[config.mk]
export PLATFORM = asap7
export DESIGN_NAME = instr_fetch_unit
export DESIGN_NICKNAME = d
export VERILOG_FILES = /design/src/rtl/instr_fetch_unit.sv
export SDC_FILE = /design/constraint.sdc
export NUM_CORES = 1
export LEC_CHECK = 0
export BUFFER_PORTS_ARGS = -buffer_cell BUFx2_ASAP7_75t_R
export CORE_AREA = 1.5 1.5 21.7 21.9
export CORNER = BC
export CTS_CLUSTER_DIAMETER = 20
export DETAILED_ROUTE_END_ITERATION = 12
export DIE_AREA = 0 0 23.2 23.4
export PLACE_DENSITY = 0.59
export SYNTH_ARGS = -nofsm -noshare
export SYNTH_HDL_FRONTEND = slang
export SYNTH_SLANG_ARGS = --single-unit
[constraint.sdc]
# times in ps, capacitances in fF
create_clock -name clk_i -period 226 [get_ports clk_i]
set_input_delay 45.2 -clock clk_i [delete_from_list [all_inputs] [get_ports clk_i]]
set_output_delay 45.2 -clock clk_i [all_outputs]
set_load 10 [all_outputs]
[src/rtl/instr_fetch_unit.sv]
// Instruction fetch front end: issues sequential word fetches, buffers responses
// in a 2-entry prefetch FIFO and presents the head {pc, instr} to IF/ID.
`timescale 1ns/1ps
module instr_fetch_unit #(
  parameter logic [31:0] RESET_PC   = 32'h0000_0000,
  parameter int          FIFO_DEPTH = 2
) (
  input  logic        clk_i,
  input  logic        rst_n_i,
  input  logic        stall_i,
  input  logic        redirect_i,
  input  logic [31:0] redirect_pc_i,
  output logic        imem_req_o,
  output logic [31:0] imem_addr_o,
  input  logic        imem_gnt_i,
  input  logic        imem_rvalid_i,
  input  logic [31:0] imem_rdata_i,
  output logic        valid_o,
  output logic [31:0] instr_o,
  output logic [31:0] pc_o
);

  // state     | meaning
  // S_FETCH   | no request outstanding; request when FIFO has room
  // S_WAIT    | one request outstanding; its response is pushed
  // S_DISCARD | one request outstanding; its response is dropped (flushed)
  typedef enum logic [1:0] {S_FETCH, S_WAIT, S_DISCARD} state_t;

  localparam logic [1:0] DEPTH = 2'(FIFO_DEPTH);

  state_t      state;
  logic        run_q;
  logic [31:0] fetch_pc;
  logic [31:0] req_pc;
  logic [1:0]  count;
  logic [31:0] head_pc, head_instr;
  logic [31:0] tail_pc, tail_instr;

  logic grant;
  logic push;
  logic pop;
  logic unused_pc_lsbs;

  assign unused_pc_lsbs = ^redirect_pc_i[1:0];

  // run_q holds the first request off until the first edge after reset release
  assign imem_req_o  = run_q && (state == S_FETCH) && (count < DEPTH) && !redirect_i;
  assign imem_addr_o = fetch_pc;
  assign grant       = imem_req_o && imem_gnt_i;
  assign push        = (state == S_WAIT) && imem_rvalid_i && !redirect_i;
  assign pop         = valid_o && !stall_i && !redirect_i;

  assign valid_o = (count != 2'd0);
  assign instr_o = valid_o ? head_instr : 32'h0;
  assign pc_o    = valid_o ? head_pc    : 32'h0;

  always_ff @(posedge clk_i or negedge rst_n_i) begin
    if (!rst_n_i) begin
      state    <= S_FETCH;
      run_q    <= 1'b0;
      fetch_pc <= RESET_PC;
      req_pc   <= 32'h0;
    end else begin
      run_q <= 1'b1;
      if (redirect_i) begin
        fetch_pc <= {redirect_pc_i[31:2], 2'b00};
        case (state)
          S_WAIT, S_DISCARD: state <= imem_rvalid_i ? S_FETCH : S_DISCARD;
          default:           state <= S_FETCH;
        endcase
      end else begin
        case (state)
          S_FETCH: begin
            if (grant) begin
              req_pc   <= fetch_pc;
              fetch_pc <= fetch_pc + 32'd4;
              state    <= S_WAIT;
            end
          end
          S_WAIT, S_DISCARD: begin
            if (imem_rvalid_i) state <= S_FETCH;
          end
          default: state <= S_FETCH;
        endcase
      end
    end
  end

  // Shift-style FIFO: head is always entry 0, so outputs need no read pointer
  always_ff @(posedge clk_i or negedge rst_n_i) begin
    if (!rst_n_i) begin
      count      <= 2'd0;
      head_pc    <= 32'h0;
      head_instr <= 32'h0;
      tail_pc    <= 32'h0;
      tail_instr <= 32'h0;
    end else if (redirect_i) begin
      count <= 2'd0;
    end else begin
      case ({push, pop})
        2'b10: begin
          if (count == 2'd0) begin
            head_pc    <= req_pc;
            head_instr <= imem_rdata_i;
          end else begin
            tail_pc    <= req_pc;
            tail_instr <= imem_rdata_i;
          end
          count <= count + 2'd1;
        end
        2'b01: begin
          head_pc    <= tail_pc;
          head_instr <= tail_instr;
          count      <= count - 2'd1;
        end
        2'b11: begin
          if (count == 2'd1) begin
            head_pc    <= req_pc;
            head_instr <= imem_rdata_i;
          end else begin
            head_pc    <= tail_pc;
            head_instr <= tail_instr;
            tail_pc    <= req_pc;
            tail_instr <= imem_rdata_i;
          end
        end
        default: ;
      endcase
    end
  end

endmodule

==> results.tsv, run 1 <==
metric	value	unit
run status	complete, but fails checks	
failing checks	negative setup slack	
Layout area overhead	30.8	%
WL M3	1670	um
critical path's slowest cell	DFFASRHQNx1	
Power Density	19200	nW/um^2
Sw Ratio	32.6	%
H-tree depth	4	
Power Total	3.65	mW
cell leakage power	109	nW
top routing layer in use	M5	
Logic pwr share	25.3	%
commonest register cell after synthesis	DFFASRHQNx1	
GP Congestion	0.544	
post-route minimum period	246	ps
Initial Utilization	35.6	%
post-route cell area	190	um^2
Flop pwr share	45.7	%
M4 routed wirelength	353	um
clk sinks	189	
CTS buffer count	17	
WS Path Type	flip-flop to primary output	
# setup viols final	63	
Post-route DRC	0	
drt first pass iters	4	
top-area cell type share of the netlist area	49.3	%
critical-path cell list	BUFx3, INVx2, OR5x1, INVx3, BUFx6f	
GRT Util Overall	7.64	%
GRT overflow	0	
Final Non-Filler Cells	1594	
Cell Int Power	2.46	mW
share of layout cells above drive strength 1	38.0	%
Place WS	-1.16	ps
Slew Limit Fails	0	
Inst Count DP	1478	
DR WL/cell	2.20	um
xor/xnor share of the synthesized area	0.772	%
Die Span X	23.2	um
Root Buffer	BUFx4	
1st-iter DRT viols	194	
f_max	4.07	GHz
worst slew pin tran	89.3	ps
ANT cells	0	
FF+latch count, synth	189	
Crit path largest cell delay	46	ps
CP endpoint kind	primary output	
area share of fa/ha/maj cells after synthesis	0	%
final setup margin	-19.9	ps
dpl cell area	171	um^2
Seq/Total Area, Yosys	49.3	%
Min-Delay Path Class	input pin to flip-flop	
CP arrival	201	ps
combinational family with the most area after synthesis	compound AO/OA/AOI/OAI gates	
Clock Tree Buf Depth	2	
r2r startpoint	imem_addr_o[11]	
ANT nets after route	0	
Detailed Place HPWL	2450	um
P_sw	1.19	mW
worst-skew pair later-pin latency	66	ps
M2 WL	1410	um
Die Y	23.4	um
worst-path fanout max	3	
Worst EP required	181	ps
final hold slack	4.36	ps
mean area per synthesized cell	0.148	um^2
commonest cells in the netlist	DFFASRHQNx1 (189), INVx1 (105), AO21x1 (97)	
area leader, netlist	DFFASRHQNx1	
final wirelength	3510	um
RSZ-0062 raised after global routing	yes	
Layout Utilization	46.6	%
Synth Warn #	1	
Clock Skew	5.04	ps
final period utilization	109	%
largest net degree at the start of global routing	36	
Simple-Gate Fraction of Synth Area	17.9	%
hold path start	redirect_pc_i[11]	
Cell variety after synth	37	
TNS Setup	-995	ps
Vias	10800	
count leader, synth	DFFASRHQNx1	
crit start category	flip-flop	
Final Hold Viols	0	
die area	543	um^2
most area-consuming cells after synthesis	DFFASRHQNx1 (49%), AO21x1 (5.8%), AOI21x1 (5.6%)	
nets	1501	
std cell rows	75	
Mapped Cells	983	
vias in the first global route	9872	
first-pass GRT wire length	5390	um
Vias per Instance	6.77	
core area	408	um^2
relative slew slack	72.1	%
CP Launch Point	count[1]	
post-synthesis compound-gate area fraction	24.7	%
I/O Pins	168	
FILL cells	2023	
clock power share	29.0	%
Worst-path clk slew	15	ps
synthesized area	145	um^2
Port Buffers	161	
worst ir drop on vdd	6.80	mV
max_cap viols	0	
asr flop ratio synth	100	%
CTS tree	done	
[critical path, delay by kind of cell, from the launching register on]
family	cells	cell delay [ps]
and+or+nand+nor	1	37
DFF	1	46
buffers and inverters	4	52
[sequential cells by signal, indices dropped and copies added (netlist names)]
| name | cells |
|---|---|
| head_instr | 32 |
| tail_instr | 32 |
| head_pc | 30 |
| imem_addr_o | 30 |
| req_pc | 30 |
| tail_pc | 30 |
| count | 2 |
| state | 2 |
| run_q | 1 |
[cell usage in the layout, fill, tap and decap left out, types with 28 or more instances in the layout]
master / count
TIEHIx1: 190
INVx1: 104
BUFx3: 66
NAND2x1: 28
AOI21x1: 70
BUFx2: 152
BUFx6f: 84
AOI211x1: 31
DFFASRHQNx1: 189
AO21x1: 96
OA211x2: 36
OA21x2: 56
AND2x2: 64
NOR2x1: 65
OR3x1: 46
[cells by family after synthesis]
group                     after synthesis
other                                   2
AOI/OAI and AO/OA                     318
xor gates and xnor gates                7
and+or+nand+nor                       284
buffers and inverters                 183
DFF                                   189
[power groups by stage]
stage	registers, mW	logic [mW]	clock network, mW
final	1.67	0.923	1.06
after global placement	1.69	0.839	0
after CTS	1.67	0.905	1.08
after detailed placement	1.69	0.846	0
after global routing	1.68	0.967	1.11
after floorplan	1.67	0.671	0
[metal layers]
metal | GRT usage (%) | vias up
M3 | 14.8 | 576
M1 | - | 4050
M2 | 18.4 | 6095
M5 | 1.68 | 0
M6 | 0 | 0
M4 | 2.61 | 73
M7 | 0 | -
[area by class of cell]
class	instances	area, um^2	area share (%)
flip-flops and latches	189	71.6	37.7
multi-input cells	611	64.2	33.8
repair buffers	311	31.2	16.4
tie cells	194	8.49	4.46
inverters	107	4.77	2.51
well taps	150	4.37	2.30
clock buffers	22	4.32	2.27
clock inverters	10	1.12	0.590
[worst paths after layout]
path / slack (ps) / cells past startpoint / end
setup / recovery: -20 / 5 / imem_req_o
hold / removal: 4 / 3 / imem_addr_o[11]
setup reg to reg: 3 / 5 / imem_addr_o[31]
hold reg to reg: 41 / 1 / head_instr[24]
max in group asynchronous: 135 / 4 / req_pc[15]
min in group asynchronous: 11 / 3 / imem_addr_o[31]
[what timing repair did]
| item | 4_1_cts | 5_1_grt |
|---|---|---|
| cloned | 4 | 5 |
| setup endpoints to repair | 92 | 122 |
| hold buffers | 49 | 8 |
| pin swaps | 3 | 4 |
| endpoints found under the hold margin | 74 | 8 |
| resized for setup | 215 | 28 |
| setup buffers | 6 | 12 |
Power figures use the tool's default switching activity.
==> run 2: changes to the inputs <==
Settings changed: CORE_AREA 1.5 1.5 21.7 21.9 to 1.5 1.5 30.1 16.1, DIE_AREA 0 0 23.2 23.4 to 0 0 31.6 17.6.
==> results.tsv, run 2 (synthesis gave the netlist of run 1 again) <==
metric	value	unit
critical path's slowest cell	DFFASRHQNx1	
I/O Pins	168	
Die Y	17.6	um
relative slew slack	64.5	%
run status	complete, but fails checks	
area of the multi-input gates	66.2	um^2
first-pass GRT wire length	5690	um
worst-skew pair later-pin latency	63	ps
Power Total	3.98	mW
Reg area	71.6	um^2
Layout area overhead	37.5	%
worst slew pin tran	114	ps
critical-path cell list	AND2x4, BUFx12f, NOR2x1, BUFx6f	
GRT Util Overall	8.16	%
ANT nets after route	0	
WL M3	1740	um
Layout Utilization	48.9	%
1st-iter DRT viols	240	
largest net degree at the start of global routing	46	
Slew Limit Fails	0	
M4 routed wirelength	404	um
RSZ-0062 raised after global routing	yes	
failing checks	negative setup slack	
std cell rows	53	
TNS Setup	-1861	ps
Vias	11500	
share of layout cells above drive strength 1	39.4	%
clk sinks	189	
CP arrival	226	ps
max_cap viols	0	
dpl cell area	172	um^2
# setup viols final	88	
Clock Tree Buf Depth	2	
final period utilization	120	%
die area	556	um^2
post-route minimum period	271	ps
drt first pass iters	4	
FILL cells	2133	
crit start category	flip-flop	
CTS tree	done	
Root Buffer	BUFx8	
core area	409	um^2
post-route cell area	200	um^2
final wirelength	4010	um
CP endpoint kind	primary output	
Final Non-Filler Cells	1596	
H-tree depth	4	
worst ir drop on vdd	8.38	mV
Vias per Instance	7.19	
Inst Count DP	1470	
CP delay by family, top	flip-flops	
Worst-path clk slew	13	ps
M2 WL	1710	um
Post-route DRC	0	
Port Buffers	161	
worst-path fanout max	32	
Clock Skew	5.57	ps
Worst EP required	181	ps
ANT cells	0	
Die Span X	31.6	um
Power Density	19900	nW/um^2
CTS buffer count	17	
DR WL/cell	2.51	um
Min-Delay Path Class	input pin to flip-flop	
Detailed Place HPWL	2690	um
Final Hold Viols	0	
f_max	3.69	GHz
cell leakage power	124	nW
vias in the first global route	10300	
Initial Utilization	35.6	%
commonest non-fill, non-tap cell in the layout	TIEHIx1	
registers with the most flip-flops	head_instr (32), tail_instr (32)	
GRT overflow	0	
nets	1520	
most frequent cells in the layout	TIEHIx1 (190), DFFASRHQNx1 (189), BUFx2 (136)	
Crit path largest cell delay	53	ps
GP Congestion	0.568	
final setup margin	-45.3	ps
Crit path buffers/inverters	2	
WS Path Type	flip-flop to primary output	
==> run 2: changes by cell type in the layout (fill, tap and decap cells not counted), sizes merged <==
| cell | delta |
|---|---|
| OR3 | +1 |
| BUF | +14 |
| AND2 | -1 |
| CKINVDC | +5 |
| AO21 | +1 |
| INV | -1 |
==> run 2: area by class of cell <==
type / instances / share of cell area [%]
flip-flops and latches: 189 / 35.8
well taps: 133 / 1.94
multi-input cells: 612 / 33.1
tie cells: 194 / 4.25
clock buffers: 18 / 2.74
clock inverters: 14 / 1.36
inverters: 107 / 2.39
repair buffers: 329 / 18.4
==> run 2: worst reg2reg max path, stage delays in order, from the launching register on <==
cell and delay [ps]:
DFFASRHQNx1 53, AND2x4 25, INVx6 11, BUFx12f 17, BUFx6f 13, AND4x2 28
BUFx6f 17, BUFx12f 15, BUFx12f 15, NOR2x1 12, AO21x1 17
==> run 2: final timing paths <==
| kind | start | end | slack (ps) | cells after the start |
|---|---|---|---|---|
| max in group asynchronous | rst_n_i | head_pc[25] | 128 | 3 |
| worst max register to register | count[0] | tail_instr[5] | -5 | 10 |
| min in group asynchronous | rst_n_i | head_instr[5] | 5 | 2 |
| worst min-delay path | redirect_pc_i[13] | imem_addr_o[13] | 4 | 2 |
| worst max-delay path | count[0] | instr_o[4] | -45 | 4 |
| worst min register to register | head_instr[4] | head_instr[4] | 40 | 1 |
==> run 2: per-stage QoR <==
stage	setup WS (ps)	hold WS, ps
2_1_floorplan	4.18	28.3
4_1_cts	-31.5	0.0117
5_1_grt	-50.7	0.445
6_report	-45.3	4.00
3_3_place_gp	7.92	40.6
3_5_place_dp	5.10	40.9
==> run 2: routing by layer <==
metal  part of all wire, %  track usage (%)  vias to the layer above
M1                       -                -                     4091
M2                      43             20.0                     6505
M3                      43             15.1                      736
M4                      10             2.72                      147
M5                     3.9             2.18                        2
M6                       0                0                        0
M7                       0                0                        -
==> run 2: repair_timing <==
| item | CTS | global route |
|---|---|---|
| resized for setup | 228 | 105 |
| setup endpoints to repair | 65 | 208 |
| hold buffers | 38 | 4 |
| setup buffers | 2 | 26 |
| pin swaps | 17 | 60 |
| gates cloned | 2 | 23 |
| hold endpoints to repair | 51 | 4 |
==> run 2: power by group <==
group	internal, mW	switching (mW)
clock	0.747	0.605
combinational	0.437	0.518
sequential	1.48	0.199
==> run 3: changes to the inputs <==
Settings changed: TNS_END_PERCENT set to 30.
==> results.tsv, run 3 (synthesis gave the netlist of run 1 again) <==
metric	value	unit
ANT cells	0	
Reg area	71.6	um^2
core area	409	um^2
worst-skew pair later-pin latency	63	ps
final setup margin	-28.6	ps
std cell rows	53	
CP arrival	209	ps
FILL cells	2131	
CTS tree	done	
largest net degree at the start of global routing	46	
WS Path Type	flip-flop to primary output	
# setup viols final	102	
hold path start	redirect_pc_i[13]	
clk sinks	189	
Vias	11000	
crit start category	flip-flop	
critical-path cell list	AND2x4, BUFx12f, NOR2x1, BUFx3	
worst r2r dst	tail_instr[5]	
GP Congestion	0.568	
final period utilization	113	%
Layout area overhead	31.5	%
CP endpoint kind	primary output	
CTS buffer count	17	
Worst Setup EP	instr_o[10]	
Worst EP required	181	ps
Slew Limit Fails	0	
drt first pass iters	4	
Min-Delay Path Class	input pin to flip-flop	
f_max	3.93	GHz
GRT Util Overall	8.15	%
critical path's slowest cell	DFFASRHQNx1	
Clock Tree Buf Depth	2	
area of the multi-input gates	65.1	um^2
Die Span X	31.6	um
GRT overflow	0	
Power Density	20700	nW/um^2
Final Hold Viols	0	
Clock Skew	5.76	ps
failing checks	negative setup slack	
ANT nets after route	0	
first-pass GRT wire length	5690	um
post-route minimum period	255	ps
max_cap viols	0	
cell leakage power	110	nW
Worst-path clk slew	13	ps
vias in the first global route	10300	
Inst Count DP	1470	
worst slew pin tran	113	ps
share of layout cells above drive strength 1	36.7	%
Crit path largest cell delay	53	ps
Reg2Reg Depth	8	
R2R Setup Slk	-7	ps
Final Non-Filler Cells	1549	
r2r startpoint	count[0]	
commonest non-fill, non-tap cell in the layout	TIEHIx1	
Initial Utilization	35.6	%
relative slew slack	64.8	%
H-tree depth	4	
1st-iter DRT viols	236	
I/O Pins	168	
Root Buffer	BUFx8	
DR WL/cell	2.42	um
run status	complete, but fails checks	
worst ir drop on vdd	8.33	mV
worst-path fanout max	32	
die area	556	um^2
CP Launch Point	count[0]	
nets	1473	
post-route cell area	191	um^2
most frequent cells in the layout	TIEHIx1 (190), DFFASRHQNx1 (189), BUFx2 (134)	
RSZ-0062 raised after global routing	yes	
Detailed Place HPWL	2690	um
Post-route DRC	0	
Vias per Instance	7.11	
registers with the most flip-flops	head_instr (32), tail_instr (32)	
final wirelength	3750	um
Port Buffers	161	
final hold slack	3.46	ps
dpl cell area	172	um^2
Die Y	17.6	um
-- run 3: cell types whose count changed in the layout (fill, tap and decap cells not counted), sizes merged --
cell	previous run	this run
NAND2	29	28
OR3	51	50
BUF	347	303
AO21	98	97
-- run 3: worst min path at each step --
stage / end / slack, ps / cells after the start
3_5_place_dp: head_instr[31] / 41 / 1
2_1_floorplan: count[0] / 28 / 0
4_1_cts: imem_addr_o[16] / 0.01 / 3
5_1_grt: imem_addr_o[13] / 0.4 / 2
3_3_place_gp: tail_pc[4] / 41 / 1
6_report: imem_addr_o[13] / 3 / 2
-- run 3: what timing repair did --
item                                   in CTS  in global routing
gates cloned                                2                  1
endpoints found under the hold margin      51                  4
setup endpoints to repair                  65                205
gates resized for setup                   186                 60
pin swaps                                  17                 24
setup buffers                               2                  1
hold buffers                               38                  4
-- run 3: layout make-up --
cell class / count / share of cell area [%]
Clock inverter: 14 / 1.43
Sequential cell: 189 / 37.5
Multi-Input combinational cell: 609 / 34.0
Timing Repair Buffer: 285 / 15.2
Clock buffer: 18 / 2.87
Inverter: 107 / 2.49
Tie cell: 194 / 4.44
Tap cell: 133 / 2.03
-- run 3: where the power goes --
| part | internal [mW] | total, mW | switching [mW] |
|---|---|---|---|
| logic | 0.416 | 0.925 | 0.509 |
| registers | 1.48 | 1.68 | 0.198 |
| clock network | 0.747 | 1.35 | 0.604 |
-- run 3: critical path, delay by kind of cell, from the launching register on --
family	cells	cell delay, ps
buf+inv	2	43
simple gates	2	38
flops	1	53
-- run 3: layer usage --
metal	part of all wire, %	up-vias	routed length, um	GRT usage [%]
M1	-	3992	-	-
M2	42	6260	1580	19.9
M3	45	621	1680	15.1
M4	8.8	141	330	2.72
M5	4.2	0	159	2.20
M6	0	0	0	0
M7	0	-	0	0
-- run 3: per-stage QoR --
step	power, mW	setup WS, ps	utilization [%]	setup TNS, ps
finish	3.95	-28.6	46.8	-1624
global route	4.07	-37.8	46.8	-2897
CTS	3.96	-31.5	46.1	-1690
detailed placement	2.55	5.10	42.0	0
global placement	2.54	7.92	42.0	0
floorplan	2.34	4.18	-	0
